==> config.mk <==
export PLATFORM = asap7
export DESIGN_NAME = muldiv_unit_flat
export DESIGN_NICKNAME = d
export VERILOG_FILES = /design/src/rtl/muldiv_unit_if.sv /design/src/rtl/muldiv_unit.sv /design/src/flat_wrapper.sv
export SDC_FILE = /design/constraint.sdc
export NUM_CORES = 1
export LEC_CHECK = 0
export ABC_AREA = 1
export BUFFER_PORTS_ARGS = -buffer_cell BUFx2_ASAP7_75t_R
export CORE_ASPECT_RATIO = 0.75
export CORE_UTILIZATION = 42
export CORNER = TC
export DETAILED_ROUTE_END_ITERATION = 10
export GPL_TIMING_DRIVEN = 0
export SYNTH_ARGS = -nofsm -noshare
export SYNTH_HDL_FRONTEND = slang
export SYNTH_SLANG_ARGS = --single-unit
==> constraint.sdc <==
# times in ps, capacitances in fF
create_clock -name clk -period 820 [get_ports clk]
set_input_delay 41 -clock clk [delete_from_list [all_inputs] [get_ports clk]]
set_output_delay 41 -clock clk [all_outputs]
set_load 5 [all_outputs]
==> src/rtl/muldiv_unit_if.sv <==
// Purpose : request/response bundle between the execute stage and the RV32M mul/div unit.
// Latency : n/a (wires only).
// Backpres: the core must hold off new requests while busy; start is ignored until busy drops.
// Ports   : master = core side (drives start/flush/funct3/op_a/op_b),
//           slave  = unit side (drives busy/done/result).
interface muldiv_unit_if #(
  parameter int DATA_WIDTH = 32
);
  logic                  start;
  logic                  flush;
  logic [2:0]            funct3;
  logic [DATA_WIDTH-1:0] op_a;
  logic [DATA_WIDTH-1:0] op_b;
  logic                  busy;
  logic                  done;
  logic [DATA_WIDTH-1:0] result;

  modport master (
    output start, flush, funct3, op_a, op_b,
    input  busy, done, result
  );

  modport slave (
    input  start, flush, funct3, op_a, op_b,
    output busy, done, result
  );
endinterface

==> src/rtl/muldiv_unit.sv <==
// Purpose : iterative RV32M multiply/divide unit (MUL/MULH/MULHSU/MULHU/DIV/DIVU/REM/REMU).
// Latency : DATA_WIDTH+1 cycles from the start edge to done; divide-by-zero/overflow in 1 cycle when EARLY_OUT=1.
// Backpres: busy high while iterating, start ignored then; flush aborts, done is a one-cycle pulse.
// Ports   : clk, rst (async, active-low), bus (muldiv_unit_if.slave: start/flush/funct3/op_a/op_b in,
//           busy/done/result out). result is registered and held until the next done.
module muldiv_unit #(
  parameter int DATA_WIDTH = 32,
  parameter bit EARLY_OUT  = 1'b1
) (
  input  logic         clk,
  input  logic         rst,
  muldiv_unit_if.slave bus
);
  localparam int            W        = DATA_WIDTH;
  localparam int            CW       = $clog2(W);
  localparam logic [CW-1:0] LAST     = CW'(W - 1);
  localparam logic [W-1:0]  MOST_NEG = {1'b1, {(W-1){1'b0}}};

  typedef enum logic [1:0] {IDLE, MUL, DIV, DONE} state_t;
  state_t state, state_nxt;

  logic [2:0]     op;
  logic [W-1:0]   opnd;      // multiplicand (MUL) or divisor (DIV) magnitude
  logic [2*W-1:0] acc;       // MUL: {partial product, multiplier}; DIV: {remainder, quotient}
  logic [CW-1:0]  cnt;
  logic           fin;       // all iterations done; next edge registers the result
  logic           neg_main;  // negate product / quotient
  logic           neg_rem;   // negate remainder (sign of dividend)
  logic           ovr;       // special case: ovr_val replaces the computed result
  logic [W-1:0]   ovr_val;
  logic [W-1:0]   res_q;

  // ---------------- request decode (raw operands at start) ----------------
  logic         a_signed, b_signed, neg_a, neg_b;
  logic         div_zero, div_ovf, special;
  logic [W-1:0] mag_a, mag_b, special_val;
  logic         iterating, accept, early;

  always_comb begin
    a_signed = (bus.funct3 == 3'b001) || (bus.funct3 == 3'b010) ||
               (bus.funct3 == 3'b100) || (bus.funct3 == 3'b110);
    b_signed = (bus.funct3 == 3'b001) || (bus.funct3 == 3'b100) || (bus.funct3 == 3'b110);
    neg_a    = a_signed && bus.op_a[W-1];
    neg_b    = b_signed && bus.op_b[W-1];
    mag_a    = neg_a ? -bus.op_a : bus.op_a;
    mag_b    = neg_b ? -bus.op_b : bus.op_b;
    div_zero = bus.funct3[2] && (bus.op_b == '0);
    // signed overflow only exists for DIV/REM (funct3[0]=0)
    div_ovf  = bus.funct3[2] && !bus.funct3[0] && (bus.op_a == MOST_NEG) && (bus.op_b == '1);
    special  = div_zero || div_ovf;
    if (div_zero) special_val = bus.funct3[1] ? bus.op_a : '1;
    else          special_val = bus.funct3[1] ? '0 : bus.op_a;
  end

  assign iterating = (state == MUL) || (state == DIV);
  assign accept    = ((state == IDLE) || (state == DONE)) && bus.start && !bus.flush;
  assign early     = accept && special && EARLY_OUT;

  // ---------------- one iteration step and result formatting ----------------
  logic [W:0]     mul_sum, rem_sh, rem_diff;
  logic [2*W-1:0] acc_step, prod_s;
  logic [W-1:0]   quo_s, rem_s, final_val;

  always_comb begin
    // shift-add: add multiplicand into the upper half when multiplier LSB is set, shift right
    mul_sum  = {1'b0, acc[2*W-1:W]} + (acc[0] ? {1'b0, opnd} : '0);
    // restoring divide: shift next dividend bit into remainder, subtract, keep if no borrow
    rem_sh   = {acc[2*W-1:W], acc[W-1]};
    rem_diff = rem_sh - {1'b0, opnd};
    if (op[2]) acc_step = rem_diff[W] ? {rem_sh[W-1:0],   acc[W-2:0], 1'b0}
                                      : {rem_diff[W-1:0], acc[W-2:0], 1'b1};
    else       acc_step = {mul_sum, acc[W-1:1]};

    prod_s = neg_main ? -acc : acc;
    quo_s  = neg_main ? -acc[W-1:0] : acc[W-1:0];
    rem_s  = neg_rem  ? -acc[2*W-1:W] : acc[2*W-1:W];

    if (ovr)        final_val = ovr_val;
    else if (op[2]) final_val = op[1] ? rem_s : quo_s;
    else            final_val = (op[1:0] == 2'b00) ? prod_s[W-1:0] : prod_s[2*W-1:W];
  end

  // ---------------- FSM: state register ----------------
  always_ff @(posedge clk or negedge rst) begin
    if (!rst) state <= IDLE;
    else      state <= state_nxt;
  end

  // ---------------- FSM: next state ----------------
  always_comb begin
    state_nxt = state;
    case (state)
      IDLE, DONE: begin
        if (bus.flush || !bus.start) state_nxt = IDLE;
        else if (early)              state_nxt = DONE;
        else                         state_nxt = bus.funct3[2] ? DIV : MUL;
      end
      MUL, DIV: begin
        if (bus.flush) state_nxt = IDLE;
        else if (fin)  state_nxt = DONE;
      end
      default: state_nxt = IDLE;
    endcase
  end

  // ---------------- FSM: outputs ----------------
  always_comb begin
    bus.busy = iterating;
    bus.done = (state == DONE);
  end

  assign bus.result = res_q;

  // ---------------- datapath ----------------
  always_ff @(posedge clk or negedge rst) begin
    if (!rst) begin
      op       <= '0;
      opnd     <= '0;
      acc      <= '0;
      cnt      <= '0;
      fin      <= 1'b0;
      neg_main <= 1'b0;
      neg_rem  <= 1'b0;
      ovr      <= 1'b0;
      ovr_val  <= '0;
      res_q    <= '0;
    end else if (accept) begin
      op       <= bus.funct3;
      opnd     <= bus.funct3[2] ? mag_b : mag_a;
      acc      <= {{W{1'b0}}, (bus.funct3[2] ? mag_a : mag_b)};
      cnt      <= '0;
      fin      <= 1'b0;
      neg_main <= neg_a ^ neg_b;
      neg_rem  <= neg_a;
      ovr      <= special;
      ovr_val  <= special_val;
      if (early) res_q <= special_val;
    end else if (iterating && !bus.flush) begin
      if (fin) begin
        res_q <= final_val;
      end else begin
        acc <= acc_step;
        fin <= (cnt == LAST);
        // counter saturates at terminal count; fin forces the exit
        if (cnt != LAST) cnt <= cnt + CW'(1);
      end
    end
  end
endmodule
==> src/flat_wrapper.sv <==
// flat-port wrapper written by rule: the top's interface ports become plain ports
module muldiv_unit_flat 
#(
  parameter int DATA_WIDTH = 32,
  parameter bit EARLY_OUT  = 1'b1
)
  (clk, rst, bus_start, bus_flush, bus_funct3, bus_op_a, bus_op_b, bus_busy, bus_done, bus_result);
  muldiv_unit_if #(.DATA_WIDTH(DATA_WIDTH)) bus_i ();
  input  logic clk;
  input  logic rst;
  input wire logic [$bits(bus_i.start)-1:0] bus_start;
  input wire logic [$bits(bus_i.flush)-1:0] bus_flush;
  input wire logic [$bits(bus_i.funct3)-1:0] bus_funct3;
  input wire logic [$bits(bus_i.op_a)-1:0] bus_op_a;
  input wire logic [$bits(bus_i.op_b)-1:0] bus_op_b;
  output wire logic [$bits(bus_i.busy)-1:0] bus_busy;
  output wire logic [$bits(bus_i.done)-1:0] bus_done;
  output wire logic [$bits(bus_i.result)-1:0] bus_result;
  assign bus_i.start = bus_start;
  assign bus_i.flush = bus_flush;
  assign bus_i.funct3 = bus_funct3;
  assign bus_i.op_a = bus_op_a;
  assign bus_i.op_b = bus_op_b;
  assign bus_busy = bus_i.busy;
  assign bus_done = bus_i.done;
  assign bus_result = bus_i.result;
  muldiv_unit #(.DATA_WIDTH(DATA_WIDTH), .EARLY_OUT(EARLY_OUT)) u_core (.clk(clk), .rst(rst), .bus(bus_i));
endmodule
==> reports/metrics.yaml, run 1 <==
outcome: "finished clean"
gp_congestion: 0.686
critPathTopFamily: "compound AO/OA/AOI/OAI gates"
min_period_ps: 519
final_max_slew_viol_count: 0
tightest_slew_ps: 192
drtAntennaViolNets: 0
critPathKind: "reg -> reg"
first_pass_iters: 5
hold_depth: 4
grtUsagem3_pct: 25.4
synth.ff_latch_count: 174
hold_violations: 0
initial_core_util_pct: 42.2
worstSetupPathDepth: 15
clk_latency_ps: 86
clockRootBuffer: "BUFx8"
use_m2_pct: 40.8
crit_slowest_cell: "DFFASRHQNx1"
clock_path_buffers: 2
synthTopCellsByArea: "DFFASRHQNx1 (19%), AOI21x1 (12%), NAND2x1 (9.3%)"
drt_iter0_drc: 608
first_global_vias: 25100
cp-start-kind: "register"
grt_use_total_pct: 15.7
max-slew-margin-rel_pct: 40.0
cts-buffers-inserted: 17
fin_nets: 3535
ioPinCount: 105
finalSetupTns_ps: 0
routed_wl_mm: 12.8
worstPathCellList: "INVx1, NOR2x1, FAx1, INVx1, AOI21x1, OAI21x1, OAI21x1, NAND2x1, AOI21x1, OAI21x1, AND2x4, BUFx3, NAND2x1, AOI21x1, OAI21x1"
p_per_area_mw_per_mm2: 9780
syn2layout_area_growth_pct: 8.82
path_clk_slew_ps: 15
ir_drop_mv: 4.42
grt_pass1_wl_mm: 17.5
instances_no_fill: 3708
finalSetupViolCount: 0
yosysSeqAreaShare_pct: 18.5
min_period_over_period_pct: 63.3
worstPathRequired_ps: 881
slowest_delay_ps: 73
grt_max_degree: 69
ys_warn_count: 1
final_cell_mix: "INVx1 (378), NAND2x1 (378), NOR2x1 (358)"
worstPathArrival_ps: 580
cts_tree: "built"
drv_cap: 0
use_m4_pct: 10.0
yosysTopAreaCell: "DFFASRHQNx1"
drive_above_1_share_pct: 24.2
design.die.area_sq_um: 968
fmax_ghz: 1.93
rr_worst_depth: 15
num_vias: 30900
skew_ps: 8.43
rows: 93
synth_cell_type_count: 45
cp_num_buf_inv: 3
grt_overflow: 0
drc: 0
cpMostUsedCell: "OAI21x1"
rsz0062_at_grt: "false"
top_usage_layer: "M2"
cp_max_fo: 10
whs_ps: 8.50
syn_area_sq_um: 356
synth_top_area_share_pct: 18.5
die_h_microns: 27.2
wl_per_cell_microns: 3.46
post_synth.cell_area_avg_sq_um: 0.113
syn_inst: 3152
hold_class: "in -> reg"
hpwl_mm: 10.8
core-area_sq_um: 842
cts_setup_buffers: 0
diodes: 0
cellLeakagePower_uw: 0.290
cts.sinks: 174
end_kind: "register"
die_w_microns: 35.6
htreeDepth: 4
port_buffers: 104
place_inst: 3665
vias_per_cell: 8.35
[sequential cells by signal, indices dropped and copies added, names as in the netlist, 2 cells and up]
name and count:
u_core.acc 64, u_core.bus.result 32, u_core.opnd 32, u_core.ovr_val 32, u_core.cnt 5, u_core.op 3
u_core.state 2
[final timing paths]
path                            slack [ps]                           from                             to
worst max-delay path                   301     u_core.acc[31]$_DFFE_PN0P_     u_core.acc[52]$_DFFE_PN0P_
worst min-delay path                     9                   bus_op_a[28]     u_core.acc[28]$_DFFE_PN0P_
worst max register to register         301     u_core.acc[31]$_DFFE_PN0P_     u_core.acc[52]$_DFFE_PN0P_
worst min register to register          56  u_core.ovr_val[2]$_DFFE_PN0P_  u_core.ovr_val[2]$_DFFE_PN0P_
max in group asynchronous              679                            rst    u_core.state[0]$_DFFE_PN0P_
min in group asynchronous               10                            rst     u_core.acc[53]$_DFFE_PN0P_
[per-stage QoR]
step	util (%)	instance area, sq um	worst slack (ps)	total power [uW]
after CTS	46.0	387	312	3720
after floorplan	-	363	401	2950
final	46.0	387	301	3780
after global routing	46.0	387	288	3880
after detailed placement	45.0	379	314	3440
after global placement	44.8	378	318	3430
[cells by family after synthesis]
family / synth area share, %
simple gates: 30.8
fa+ha+maj: 0.115
compound gates: 32.5
other cells: 0.0123
buf+inv: 9.49
flops: 18.5
xor+xnor: 8.62
[power by group]
group	switching, uW	total (uW)	internal, uW
Clock	122	285	163
Combinational	1900	3040	1140
Sequential	94.5	459	364
Total	2110	3780	1670
[layout make-up]
type | count | area [sq um]
Buffer | 185 | 15.9
Clock buffer | 23 | 6.14
Clock inverter | 9 | 1.12
Fill cell | 4770 | 455
Inverter | 400 | 17.8
Multi-Input combinational cell | 2392 | 256
Sequential cell | 174 | 66.0
Tap cell | 233 | 6.79
Tie cell | 174 | 7.61
Timing Repair Buffer | 118 | 9.74
[worst min-delay path: cells and delay by family]
family	cells	cell delay, ps
compound gates	3	44
buf+inv	1	20
[timing repair]
| action | 4_1_cts | 5_1_grt |
|---|---|---|
| hold endpoints to repair | 86 | 0 |
| gates resized for setup | 0 | 0 |
| hold buffers | 11 | 0 |
| setup endpoints to repair | 0 | 0 |
[synthesized netlist by cell type (all sizes together)]
| cell type | count |
|---|---|
| AND2 | 136 |
| AND3 | 89 |
| AND4 | 24 |
| AO21 | 235 |
| AO22 | 6 |
| AO221 | 25 |
| AO32 | 2 |
| AOI21 | 352 |
| AOI211 | 11 |
| AOI22 | 20 |
| AOI221 | 3 |
| BUF | 185 |
| DFFASRHQN | 174 |
| FA | 2 |
| INV | 400 |
| NAND2 | 401 |
| NAND3 | 40 |
| NOR2 | 380 |
| NOR3 | 14 |
| OA21 | 74 |
| OA211 | 13 |
| OA22 | 10 |
| OAI21 | 282 |
| OAI22 | 2 |
| OR2 | 11 |
| OR3 | 65 |
| OR4 | 3 |
| OR5 | 1 |
| TIEHI | 1 |
| XNOR2 | 29 |
| XOR2 | 162 |
[layer usage]
| metal | vias up | wire length, microns |
|---|---|---|
| M7 | - | 1 |
| M6 | 2 | 14 |
| M5 | 13 | 148 |
| M4 | 188 | 2580 |
| M3 | 2840 | 5040 |
| M2 | 17200 | 5060 |
| M1 | 10700 | - |
No activity file was read; power rests on OpenSTA's default activity.
==> run 2: changes to the inputs <==
clock period = 530 ps   (was 820 ps; I/O delays follow)
==> run 2 against run 1 <==
  * Final area rose by 0.81%
  * Wire length rose by 0.37%
  * Largest cell class unchanged
  * Via count grew 0.55%
  * Setup slack got worse by 290 ps
==> reports/metrics.yaml, run 2 (same netlist as run 1, synthesis figures left out) <==
outcome: "finished clean"
hold_depth: 4  # unchanged
worstPathRequired_ps: 594  # -287 ps
layout_commonest_cell: "NAND2x1"
core-area_sq_um: 842  # unchanged
n_fill_cell: 4769  # -0.021%
cts-buffers-inserted: 17  # unchanged
skew_ps: 10.3  # +1.88 ps
finalSetupViolCount: 0  # unchanged
cp_num_buf_inv: 3  # unchanged
wl_per_cell_microns: 3.44  # -0.78%
port_buffers: 104  # unchanged
initial_core_util_pct: 42.2  # unchanged
rr_worst_depth: 14  # -1
place_inst: 3665  # unchanged
cp_max_fo: 8  # -2
instances_no_fill: 3751  # +1.2%
ioPinCount: 105  # unchanged
rows: 93  # unchanged
routed_wl_mm: 12.9  # +0.37%
clk_latency_ps: 88  # +2 ps
design.die.area_sq_um: 968  # unchanged
cellLeakagePower_uw: 0.293  # +1.0%
final_cell_mix: "NAND2x1 (378), INVx1 (377), NOR2x1 (358)"
rsz0062_at_grt: "false"
rrSetupSlack_ps: 15  # -286 ps
die_w_microns: 35.6  # unchanged
min_period_over_period_pct: 97.3  # +34 points
finalSetupTns_ps: 0  # unchanged
top_register: "u_core.acc"
worstPathCellList: "BUFx3, INVx1, NAND3x1, FAx1, AOI211x1, NOR2x1, AOI21x1, OAI21x1, NAND2x1, INVx1, OAI21x1, AOI21x1, AOI21x1, OAI21x1"
path_clk_slew_ps: 17  # +2 ps
fmax_ghz: 1.94  # +0.68%
die_h_microns: 27.2  # unchanged
drv_cap: 0  # unchanged
p_per_area_mw_per_mm2: 15000  # +54%
clockRootBuffer: "BUFx8"
slowest_delay_ps: 71  # -2 ps
hpwl_mm: 10.8  # unchanged
critPathTopFamily: "compound AO/OA/AOI/OAI gates"
crit_slowest_cell: "FAx1"
syn2layout_area_growth_pct: 9.70
cts_tree: "built"
drt_iter0_drc: 551  # -9.4%
tightest_slew_ps: 202  # +10.6 ps
critPathKind: "reg -> reg"
max-slew-margin-rel_pct: 36.7  # -3.3 points
cts_setup_buffers: 0  # unchanged
min_period_ps: 515  # -3.51 ps
hold_class: "in -> reg"
vias_per_cell: 8.30  # -0.60%
drive_above_1_share_pct: 25.1  # +0.96 points
first_global_vias: 25300  # +0.85%
grt_overflow: 0  # unchanged
grt_pass1_wl_mm: 17.6  # +0.43%
end_kind: "register"
whs_ps: 2.96  # -5.54 ps
cts.sinks: 174  # unchanged
drtAntennaViolNets: 0  # unchanged
first_pass_iters: 4  # -1
num_vias: 31100  # +0.55%
final_max_slew_viol_count: 0  # unchanged
worstPathArrival_ps: 579  # about the same
diodes: 0  # unchanged
ir_drop_mv: 6.82  # +54%
gp_congestion: 0.686  # unchanged
grt_use_total_pct: 15.7  # +0.049 points
clock_path_buffers: 2  # unchanged
hold_violations: 0  # unchanged
grt_max_degree: 69  # unchanged
worstSetupPathDepth: 14  # -1
drc: 0  # unchanged
htreeDepth: 4  # unchanged
finish.utilization_pct: 46.3  # +0.37 points
largest_register_ffs: 64  # unchanged
cp-start-kind: "register"
fin_nets: 3578  # +1.2%
[run 2: cell count changes in the layout (fill, tap and decap cells not counted), sizes merged]
cell  previous run  this run
BUF            326       369
[run 2: area by class of cell]
type                    instances  area, sq um  share of cell area, %
well taps                     233         6.79                   1.74
repair buffers                161         12.9                   3.30
plain buffers                 185         15.9                   4.08
clock buffers                  23         6.14                   1.57
multi-input cells            2392          256                   65.6
clock inverters                 9         1.12                  0.288
inverters                     400         17.9                   4.58
flip-flops and latches        174         66.0                   16.9
tie cells                     174         7.61                   1.95
[run 2: per-layer routing]
metal  track usage (%)  wire (microns)  vias to the layer above
M7                   0               0                        -
M6                   0              15                        0
M5                1.47             145                       10
M4                9.99            2620                      218
M3                25.5            5080                     2829
M2                40.9            5030                    17200
M1                   -               -                    10800
[run 2: per-stage QoR]
| stage | instance area, sq um | total power (uW) | setup WS [ps] |
|---|---|---|---|
| after floorplan | 363 | 4560 | 111 |
| after global placement | 378 | 5300 | 27.6 |
| after detailed placement | 379 | 5310 | 23.9 |
| after CTS | 390 | 5770 | 21.8 |
| after global routing | 390 | 6010 | 3.47 |
| final | 390 | 5860 | 14.5 |
[run 2: tightest hold or removal path: cells and delay by family]
kind | cells | cell delay (ps)
buf+inv | 1 | 18
compound gates | 2 | 25
xor+xnor | 1 | 32
[run 2: final timing paths]
| path | start | endpoint |
|---|---|---|
| min in group asynchronous | rst | u_core.acc[53]$_DFFE_PN0P_ |
| worst min register to register | u_core.ovr_val[2]$_DFFE_PN0P_ | u_core.ovr_val[2]$_DFFE_PN0P_ |
| worst max-delay path | u_core.acc[32]$_DFFE_PN0P_ | u_core.acc[57]$_DFFE_PN0P_ |
| max in group asynchronous | rst | u_core.fin$_DFFE_PN0P_ |
| worst max register to register | u_core.acc[32]$_DFFE_PN0P_ | u_core.acc[57]$_DFFE_PN0P_ |
| worst min-delay path | bus_op_b[20] | u_core.acc[20]$_DFFE_PN0P_ |
[run 2: report_power, final]
part,internal (uW),switching (uW),total (uW)
sequential,563,147,710
clock,253,189,441
combinational,1770,2940,4710
[run 2: timing repair]
item	4_1_cts	5_1_grt
hold buffers	53	1
hold endpoints to repair	178	1
gates resized for setup	0	1
endpoints found under the setup margin	0	1
==> run 3: changes to the inputs <==
ABC_AREA = not set   (was 1)
==> run 3 against run 2 <==
  * Synthesized cell count decreased by 20%
  * Clock skew increased by 0.74 ps
  * Critical path type unchanged
  * Via count decreased by 7.1%
  * Largest power group unchanged
  * First-iteration DRC count increased by 52%
  * Synthesized area decreased by 13%
  * Register-to-register slack got worse by 8 ps
==> reports/metrics.yaml, run 3 <==
cts.sinks: 174  # unchanged
design.die.area_sq_um: 847  # -13%
cts-buffers-inserted: 17  # unchanged
largest_register_ffs: 64  # unchanged
synth.ff_latch_count: 174  # unchanged
grt_pass1_wl_mm: 16.1  # -8.7%
cp-start-kind: "register"
n_fill_cell: 3816  # -20%
final_max_slew_viol_count: 0  # unchanged
skew_ps: 11.0  # +0.738 ps
num_vias: 28900  # -7.1%
wl_per_cell_microns: 3.81  # +11%
use_m4_pct: 8.69  # -1.3 points
critPathKind: "reg -> reg"
port_buffers: 101  # -2.9%
path_clk_slew_ps: 18  # about the same
top_usage_layer: "M2"
hp-start: "bus_op_b[18]"
grt_overflow: 0  # unchanged
clock_path_buffers: 2  # unchanged
use_m2_pct: 40.0  # -0.82 points
final_cell_mix: "BUFx2 (348), XNOR2x2 (249), AO21x1 (231)"
drt_iter0_drc: 837  # +52%
core-area_sq_um: 725  # -14%
yosysTopAreaCell: "DFFASRHQNx1"
ir_drop_mv: 5.32  # -22%
placed_area_sq_um: 332  # -12%
synth_top_area_share_pct: 21.4  # +2.9 points
grt_max_degree: 60  # -13%
ioPinCount: 105  # unchanged
drv_cap: 0  # unchanged
async_flop_share_pct: 100  # unchanged
cellLeakagePower_uw: 0.276  # -5.8%
grtUsagem3_pct: 26.8  # +1.3 points
p_per_area_mw_per_mm2: 14900  # -1.0%
hold_class: "in -> reg"
drive_above_1_share_pct: 45.6  # +20 points
design_area_sq_um: 344  # -12%
ys_warn_count: 1  # unchanged
r2r-end: "u_core.acc[44]$_DFFE_PN0P_"
drtAntennaViolNets: 0  # unchanged
hold_end: "u_core.acc[18]$_DFFE_PN0P_"
fmax_ghz: 1.91  # -1.5%
die_h_microns: 25.5  # -6.4%
multi_input_area_sq_um: 219  # -15%
outcome: "finished clean"
rr_worst_depth: 12  # -2
min_period_ps: 523  # +7.72 ps
finish.utilization_pct: 47.5  # +1.1 points
layout_setup_ws_ps: 6.80  # -7.72 ps
top_register: "u_core.acc"
tightest_slew_ps: 218  # +15.4 ps
routed_wl_mm: 11.8  # -8.6%
grt_use_total_pct: 16.2  # +0.46 points
place_inst: 3008  # -18%
dpl_worst_slack_ps: -109  # -133 ps
fin_nets: 2940  # -18%
synth.most_common_cell: "XNOR2x2"
cp_max_fo: 10  # +2
syn2layout_area_growth_pct: 11.7
drc: 0  # unchanged
seqCellArea_sq_um: 66.0  # unchanged
layout_commonest_cell: "BUFx2"
worstPathArrival_ps: 585  # +6 ps
hold_depth: 5  # +1
yosysSeqAreaShare_pct: 21.4  # +2.9 points
htreeDepth: 4  # unchanged
gp_congestion: 0.678  # -1.2%
syn_inst: 2515  # -20%
first_pass_iters: 5  # +1
hold_violations: 0  # unchanged
worstPathRequired_ps: 592  # about the same
die_w_microns: 33.3  # -6.5%
cts_tree: "built"
r2r-start: "u_core.opnd[1]$_DFFE_PN0P_"
synthTopCellsByArea: "DFFASRHQNx1 (21%), XNOR2x2 (13%), AO21x1 (6.6%)"
instances_no_fill: 3096  # -17%
clk_latency_ps: 89  # about the same
synth_cell_type_count: 45  # unchanged
synth-main-ff-cell: "DFFASRHQNx1"
finalSetupViolCount: 0  # unchanged
post_synth.cell_area_avg_sq_um: 0.122  # +8.5%
diodes: 0  # unchanged
clockRootBuffer: "BUFx8"
synth_common_cells: "XNOR2x2 (249), AO21x1 (231), BUFx2 (213), DFFASRHQNx1 (174), INVx1 (163)"
rrSetupSlack_ps: 7  # -8 ps
initial_core_util_pct: 42.5  # +0.26 points
max-slew-margin-rel_pct: 31.9  # -4.8 points
first_global_vias: 23700  # -6.3%
end_kind: "register"
rows: 86  # -7.5%
rsz0062_at_grt: "false"
min_period_over_period_pct: 98.7  # +1.5 points
syn_area_sq_um: 308  # -13%
whs_ps: 4.09  # +1.13 ps
vias_per_cell: 9.34  # +13%
hpwl_mm: 9.45  # -13%
-- run 3: cell types whose count changed after synthesis, moves of 75 or more --
cell	change
AOI21x1	-297
OA21x2	+75
XOR2x2	-116
OA211x2	+103
NAND2x1	-217
XNOR2x2	+221
NOR2x1	-261
OAI21x1	-212
BUFx2	+79
INVx1	-215
-- run 3: per-layer routing --
metal	vias to the layer above	routed length [microns]
M7	-	0
M1	9467	-
M3	3193	4760
M6	2	108
M4	318	2270
M2	15900	4280
M5	36	362
-- run 3: worst max-delay path by stage --
stage                                          start                         end  slack, ps  cells past startpoint
after floorplan            u_core.acc[0]$_DFFE_PN0P_  u_core.acc[63]$_DFFE_PN0P_        -29                     18
after global placement     u_core.acc[0]$_DFFE_PN0P_  u_core.acc[61]$_DFFE_PN0P_       -106                     18
after detailed placement   u_core.acc[0]$_DFFE_PN0P_  u_core.acc[61]$_DFFE_PN0P_       -109                     18
after CTS                 u_core.opnd[1]$_DFFE_PN0P_  u_core.acc[60]$_DFFE_PN0P_          1                     12
after global routing       u_core.acc[0]$_DFFE_PN0P_  u_core.acc[57]$_DFFE_PN0P_        0.8                     15
final                     u_core.opnd[1]$_DFFE_PN0P_  u_core.acc[44]$_DFFE_PN0P_          7                     12
-- run 3: timing repair --
action,4_1_cts,5_1_grt
setup endpoints to repair,25,23
resized for setup,4,3
hold buffers,44,0
setup buffers,9,6
cloned,0,1
endpoints found under the hold margin,101,0
pin swaps,3,7
-- run 3: stage by stage --
| stage | TNS, ps | power [uW] |
|---|---|---|
| final | 0 | 5120 |
| after CTS | 0 | 5030 |
| after floorplan | -102 | 3910 |
| after detailed placement | -1823 | 4570 |
| after global placement | -1746 | 4540 |
| after global routing | 0 | 5230 |
-- run 3: where the power goes --
part           total (uW)  internal, uW  leakage [uW]  switching [uW]
clock network         460           248        0.0112             212
registers             784           617        0.0299             167
logic                3870          1850         0.235            2020
total                5120          2720         0.276            2400
-- run 3: logic make-up after synthesis --
kind of cell	count (synthesis)	share of synthesized area, %
xor gates and xnor gates	295	15.4
adders and majority gates	53	2.31
DFF	174	21.4
other	1	0.0142
buffers and inverters	383	7.55
AOI/OAI and AO/OA	791	29.1
and+or+nand+nor	818	24.3
-- run 3: critical path: stages, from the launching register on --
cell	delay [ps]
DFFASRHQNx1	76
INVx1	32
FAx1	38
MAJx2	38
OA211x2	38
OA211x2	47
OAI21x1	25
AND5x1	55
NOR3x1	24
BUFx2	39
AND2x2	32
XNOR2x2	28
AO21x1	19
-- run 3: area by class of cell --
class                   count  share of cell area [%]
flip-flops and latches    174                    19.2
inverters                 164                    2.10
well taps                 216                    1.83
repair buffers            164                    3.90
clock buffers              19                    1.65
clock inverters            13                   0.827
tie cells                 174                    2.21
multi-input cells        1957                    63.6
plain buffers             215                    4.70
